`config.mk`:
```
export PLATFORM = asap7
export DESIGN_NAME = inst_fetch_unit
export DESIGN_NICKNAME = d
export VERILOG_FILES = /design/src/rtl/inst_fetch_unit.sv
export SDC_FILE = /design/constraint.sdc
export NUM_CORES = 1
export LEC_CHECK = 0
export BUFFER_PORTS_ARGS = -buffer_cell BUFx2_ASAP7_75t_R
export CORE_ASPECT_RATIO = 2
export CORE_MARGIN = 1.2
export CORE_UTILIZATION = 24
export CORNER = TC
export DETAILED_ROUTE_END_ITERATION = 6
export GPL_TIMING_DRIVEN = 0
export HOLD_SLACK_MARGIN = 3.0
export PLACE_DENSITY = 0.49
export SLEW_MARGIN = 30
export SYNTH_ARGS = -nofsm -noshare
export SYNTH_HDL_FRONTEND = slang
export SYNTH_SLANG_ARGS = --single-unit
export TNS_END_PERCENT = 50
```
`constraint.sdc`:
```
# times in ps, capacitances in fF
create_clock -name clk -period 335 [get_ports clk]
set_input_delay 83.75 -clock clk [delete_from_list [all_inputs] [get_ports clk]]
set_output_delay 83.75 -clock clk [all_outputs]
set_load 2 [all_outputs]
```
`src/rtl/inst_fetch_unit.sv`:
```
// Instruction fetch front end for a 256x16 synchronous instruction memory.
// Streams sequential instructions into a 2-entry buffer or forwards loader writes.
module inst_fetch_unit #(
  parameter logic [7:0] START_PC = 8'h00
) (
  input  logic        clk,
  input  logic        rst_n,
  input  logic        load_mode,
  input  logic        load_valid,
  output logic        load_ready,
  input  logic [7:0]  load_addr,
  input  logic [15:0] load_data,
  input  logic        redirect_valid,
  input  logic [7:0]  redirect_pc,
  output logic        inst_valid,
  input  logic        inst_ready,
  output logic [15:0] inst_data,
  output logic [7:0]  inst_pc,
  output logic        mem_rw_enable,
  output logic [7:0]  mem_address,
  output logic [15:0] mem_data_in,
  input  logic [15:0] mem_data_out
);

  typedef enum logic [1:0] {S_IDLE, S_FETCH, S_LOAD} state_e;

  state_e      state_q, state_d;
  logic [7:0]  fetch_pc_q, fetch_pc_d;
  logic        inflight_q, inflight_d;
  logic [7:0]  inflight_pc_q, inflight_pc_d;
  logic [1:0]  count_q, count_d;
  logic [7:0]  pc0_q, pc0_d, pc1_q, pc1_d;
  logic [15:0] inst0_q, inst0_d, inst1_q, inst1_d;

  logic       pop, push, issue, flush, write_xfer;
  logic [2:0] occupancy;

  assign inst_valid = (count_q != 2'd0);
  assign inst_pc    = pc0_q;
  assign inst_data  = inst0_q;
  assign pop        = inst_valid && inst_ready;
  assign occupancy  = {1'b0, count_q} + {2'b00, inflight_q} - {2'b00, pop};

  assign load_ready    = (state_q == S_LOAD);
  assign write_xfer    = load_ready && load_valid;
  assign mem_rw_enable = !write_xfer;
  assign mem_data_in   = write_xfer ? load_data : 16'h0000;
  assign mem_address   = write_xfer ? load_addr :
                         (state_q == S_IDLE) ? 8'h00 : fetch_pc_q;

  // Entry 0 is always the head, so its contents stay put while the buffer is empty.
  always_comb begin
    state_d       = state_q;
    fetch_pc_d    = fetch_pc_q;
    inflight_d    = 1'b0;
    inflight_pc_d = inflight_pc_q;
    count_d       = count_q;
    pc0_d         = pc0_q;
    pc1_d         = pc1_q;
    inst0_d       = inst0_q;
    inst1_d       = inst1_q;
    issue         = 1'b0;
    flush         = 1'b0;
    push          = 1'b0;

    unique case (state_q)
      S_IDLE: state_d = load_mode ? S_LOAD : S_FETCH;
      S_FETCH: begin
        if (load_mode) begin
          state_d = S_LOAD;
          flush   = 1'b1;
        end else if (redirect_valid) begin
          flush      = 1'b1;
          fetch_pc_d = redirect_pc;
        end else begin
          push  = inflight_q;
          issue = (occupancy <= 3'd1);
        end
      end
      S_LOAD: begin
        if (!load_mode) begin
          state_d    = S_FETCH;
          fetch_pc_d = START_PC;
        end
      end
      default: state_d = S_IDLE;
    endcase

    if (issue) begin
      fetch_pc_d    = fetch_pc_q + 8'd1;
      inflight_d    = 1'b1;
      inflight_pc_d = fetch_pc_q;
    end

    if (flush) begin
      count_d = 2'd0;
    end else begin
      if (pop && (count_q == 2'd2)) begin
        pc0_d   = pc1_q;
        inst0_d = inst1_q;
      end
      if (push) begin
        if ((count_q == 2'd0) || ((count_q == 2'd1) && pop)) begin
          pc0_d   = inflight_pc_q;
          inst0_d = mem_data_out;
        end else begin
          pc1_d   = inflight_pc_q;
          inst1_d = mem_data_out;
        end
      end
      count_d = count_q + {1'b0, push} - {1'b0, pop};
    end
  end

  always_ff @(posedge clk or negedge rst_n) begin
    if (!rst_n) begin
      state_q       <= S_IDLE;
      fetch_pc_q    <= START_PC;
      inflight_q    <= 1'b0;
      inflight_pc_q <= 8'h00;
      count_q       <= 2'd0;
      pc0_q         <= 8'h00;
      pc1_q         <= 8'h00;
      inst0_q       <= 16'h0000;
      inst1_q       <= 16'h0000;
    end else begin
      state_q       <= state_d;
      fetch_pc_q    <= fetch_pc_d;
      inflight_q    <= inflight_d;
      inflight_pc_q <= inflight_pc_d;
      count_q       <= count_d;
      pc0_q         <= pc0_d;
      pc1_q         <= pc1_d;
      inst0_q       <= inst0_d;
      inst1_q       <= inst1_d;
    end
  end

endmodule

```
; ---- After elaboration in Yosys (flattened, before gate mapping)
; Index checks and enable logic that the tools add are counted.
[totals]
regBits = 69
latchBits = 0
ramBits = 0
romBits = 0
inputBits = 54
out_inout_bits = 51
elab_cells = 68
memories = 0
[classes]
n_addsub = 5
multipliers = 0
div_mod_pow = 0
n_lt_le_gt_ge = 1
eq_ne = 9
n_shift = 0
n_mux = 29
n_bitwise = 2
reduce_logical = 13
[op_table]
columns = cell, n
row1 = $mux W8, 9
row2 = $mux W16, 4
row3 = $pmux W8 S2, 1
row4 = $mux W1, 10
row5 = $add A8 B1 Y8 const B, 1
row6 = $mux W2, 4
row7 = $ne A3 B3 Y1 const B, 2
row8 = $pmux W2 S3, 1
row9 = $eq A2 B1 Y1 const B, 2
row10 = $eq A2 B2 Y1 const B, 2
row11 = $logic_and A1 B1 Y1, 4
row12 = $logic_not A2 Y1, 2
row13 = $ne A2 B2 Y1 const B, 2
row14 = $reduce_and A4 Y1, 1
row15 = $add A2 B1 Y3, 1
row16 = $le A3 B1 Y1 const B, 1
row17 = $ne A3 B2 Y1 const B, 1
row18 = $reduce_and A3 Y1, 1
row19 = $reduce_bool A3 Y1, 1
row20 = $sub A3 B1 Y3, 1
row21 = $add A2 B1 Y2, 1
row22 = $not A1 Y1, 2
row23 = $reduce_and A2 Y1, 1
row24 = $reduce_bool A2 Y1, 1
row25 = other kinds (3), 3

; ---- Depth between registers and ports, before layout
[depth]
ltp_word = 9
mapped_depth = 8
mapped_depth_nobuf = 6

; ---- Worst setup path after synthesis
; No wires, ideal clock.
[synth_path]
path_type = register to output
start = register state_q[1]
end = output port mem_address[0]
arrival_ps = 229.4
t_required_ps = 251.2
setup_slack_ps = 21.8
path_stages_with_launch = 8
n_path_buf = 2
path_cell_list = DFFASRHQNx1 > BUFx4f > INVx4 > AND3x1 > BUFx2 > INVx2 > OA211x2 > AO21x1
[synth_via]
elab_chain_len = 3
word_cells_on_any_way = 5
classes_between = eq/ne: 1 / mux: 2 / reduce/logical: 2
[synth_rtl]
columns = item, line_no
row1 = from (decl), 27  ; state_e state_q, state_d;
row2 = from (signal assigned), 127  ; state_q <= state_d;
row3 = $logic_not A2 Y1 / $eq A2 B2 Y1 (equally long branches), "49, 44"
row4 = $mux W8 / $logic_and A1 B1 Y1 (equally long branches), "49, 45"
row5 = $mux W8 (*), 48  ; assign mem_address = write_xfer ? load_addr :
row6 = to (decl), 20  ; output logic [7:0] mem_address,
; Every way passes the cells marked *; elsewhere a longest branch is shown, timed or not.

; ---- Worst setup path in the final report
; Ends and elaborated chain as after synthesis.

==> summary.md <==
| Metric | Value |
|---|---|
| Crit path kind | `reg2out` |
| Mapped Cells | `376` |
| First-pass GRT wire length | `2170 microns` |
| Overall Global Routing Usage | `0.0544` |
| Port buffer count | `just over 100` |
| Avg Vias per Cell | `5.71` |
| Total wire length | `~1400 microns` |
| Die height | `~24 microns` |
| Yosys reg bits | `roughly 70` |
| Final Max Tran Viols | `0` |
| Cell variety after synth | `33` |
| Fmax achieved | `2880 MHz` |
| Antenna Cells | `0` |
| FFs w/ async S/R, synth | `1.00` |
| Die X | `around 13 microns` |
| Final hold violation count | `0` |
| # H-tree levels | `3` |
| Share of cells above drive strength 1 | `0.429` |
| Area growth, synth to finish | `34.8%` |
| Ports | `around 110` |
| Insertion delay to the later sink of the worst-skew pair | `~54 ps` |
| FP Rows | `slightly below 80` |
| Largest net degree at the start of global routing | `27` |
| Yosys warnings | `1` |
| Pwr Density | `9250 nW/um^2` |
| Most used DFF post-synth | `DFFASRHQNx1` |
| Fin crit share | `1.04` |
| Worst Skew | `between 2 and 3 ps` |
| Clock Sinks | `69` |
| Utilization after layout | `0.329` |
| Post-synthesis sequential area ratio | `0.469` |
| Nets | `617` |
| Clock slew at reported path FFs | `15 ps` |
| CP endpoint kind | `output pin` |
| WL per Instance | `between 1.5 and 2 microns` |
| GRT Residual Overflow | `0` |
| Initial core utilization | `0.244` |
| Die ar. | `approximately 320 sq um` |
| R2R Setup Slk | `roughly 34 ps` |
| Worst slew margin | `0.664` |
| Via count | `~4100` |
| Core Area | `roughly 230 sq um` |
| Peak supply drop | `around 4000 uV` |
| # hold bufs at CTS | `0` |
| Status | `finished, violations left` |
| Total negative setup slack | `-24.8 ps` |
| Setup violators final | `2` |
| Complex-gate fraction of the synthesized area | `0.271` |
| Syn avg cell area | `0.148 sq um` |
| Simple-gate share of the synthesized area | `0.169` |
| Main combinational cell family by area after synthesis | `compound AO/OA/AOI/OAI gates` |
| Violated checks | `setup timing` |
| CP Max Fanout | `4` |
| DRC viols | `0` |
| Post-synthesis xor/xnor area fraction | `0.00288` |
| Hold WC Path Type | `in2async` |
| Adder-cell share of the synthesized area | `0` |
| RSZ-0062 raised after global routing | `true` |
| DR iter-0 viols | `around 110` |
| Leakage | `61.4 nW` |
| Clock root buffer | `BUFx8` |
| Final WS setup | `-12.8 ps` |
| WP data required | `251 ps` |
| Startpoint Class | `flip-flop` |
| Least-Margin Pin Slew | `~110 ps` |
| Reg2Reg Depth | `9` |
| Fin crit period | `about 350 ps` |
| Routed Antenna Nets | `0` |
| Detail Placement HPWL | `~1100 microns` |
| Pre-antenna DRT Iters | `3` |
| Longest Clk Path Bufs | `2` |
| CTS Buf Count | `9` |
| RD Place Congestion | `around 0.53` |
| Cell area after synthesis | `about 56 sq um` |
| CTS tree | `done` |
| Max cap viols | `0` |
| Worst endpoint data arrival time | `~260 ps` |
| Vias in the first global route | `4049` |
## metrics by stage
step | hold WS (ps) | setup WS (ps) | total power [mW] | cell area (sq um) | std cells
after floorplan | 55.0 | 21.8 | 0.407 | 58.7 | 444
after global placement | 56.7 | -13.4 | 0.468 | 70.8 | 705
after detailed placement | 57.2 | -14.2 | 0.471 | 71.4 | 707
after CTS | 36.9 | -29.7 | 0.702 | 75.2 | 726
after global routing | 37.5 | -21.5 | 0.720 | 75.1 | 725
final | 37.6 | -12.8 | 0.695 | 75.1 | 725
## registers in the layout, indices dropped and copies added, names as in the netlist
signal,count
inst_data,16
inst_pc,8
fetch_pc_q,8
inflight_pc_q,8
inflight_q,1
inst1_q,16
pc1_q,8
count_q,2
state_q,2
## power by group
part,internal (mW),leakage [nW],switching [mW]
Combinational,0.0854,45.0,0.0865
Clock,0.139,3.31,0.0864
Sequential,0.266,13.1,0.0312
## layout by cell type, fill, tap and decap left out, drive strengths merged
cell       instances
OA21              15
AOI21             36
OR4                3
AO21              22
AOI221             2
BUF              151
OR5                1
OA211             27
TIEHI             69
XOR2               1
AO221              6
AO32              10
AOI22              4
AND3               4
DFFASRHQN         69
INV               42
AND2              25
OR3                7
OA22               2
AND5               1
NOR2              19
NAND2             30
AO22               2
OR2               13
OAI21              6
## cells in the mapped netlist (6+ instances only)
library cell | count | area share
OR3x1 | 7 | 0.011
AOI21x1 | 36 | 0.075
OAI21x1 | 6 | 0.013
NAND2x1 | 29 | 0.046
INVx1 | 38 | 0.030
BUFx2 | 13 | 0.017
AO32x1 | 10 | 0.021
DFFASRHQNx1 | 69 | 0.47
AND2x2 | 25 | 0.039
NOR2x1 | 19 | 0.030
OR2x2 | 12 | 0.019
OA211x2 | 27 | 0.057
OA21x2 | 15 | 0.027
AO221x1 | 6 | 0.016
AO21x1 | 22 | 0.035
## layout make-up
class	count	area (sq um)
Fill cell	1114	153
Sequential cell	69	26.2
Multi-Input combinational cell	236	24.9
Timing Repair Buffer	110	9.24
Tap cell	158	4.61
Tie cell	69	3.02
Buffer	26	2.81
Clock buffer	15	2.45
Inverter	42	2.00
## metal layers
layer | GRT usage | wire length [microns] | vias to the layer above
M2 | 0.101 | 488 | 2301
M6 | 0 | 0 | 0
M1 | - | - | 1590
M7 | 0 | 0 | -
M3 | 0.115 | 725 | 199
M4 | 0.0243 | 114 | 50
M5 | 0.0246 | 60 | 0
## what timing repair did
item / in CTS / in global routing
pin swaps: 2 / 8
endpoints found under the setup margin: 26 / 24
setup buffers: 4 / 1
gates resized for setup: 31 / 4
## critical path, stage by stage, from the launching register on
cell and delay [ps]:
DFFASRHQNx1 61, BUFx6f 25, INVx6 9, AND3x4 29, INVx3 8, OA211x2 34, AO21x1 23, BUFx3 20
## path summary, 6_finish.rpt
| path | startpoint | end |
|---|---|---|
| worst max-delay path | state_q[1] | mem_address[0] |
| worst min-delay path | rst_n | fetch_pc_q[6] |
| worst max register to register | state_q[1] | inst_pc[6] |
| worst min register to register | pc1_q[4] | pc1_q[4] |
| max in group asynchronous | rst_n | inst1_q[12] |
| min in group clk | mem_data_out[0] | inst1_q[0] |
## logic make-up (layout without fill, tap and decap cells)
logic type | after synthesis | in the layout
simple gates | 103 | 103
other cells | 1 | 69
compound gates | 132 | 132
buf+inv | 70 | 193
xor+xnor | 1 | 1
flops | 69 | 69
No activity file was read; power rests on OpenSTA's default activity.
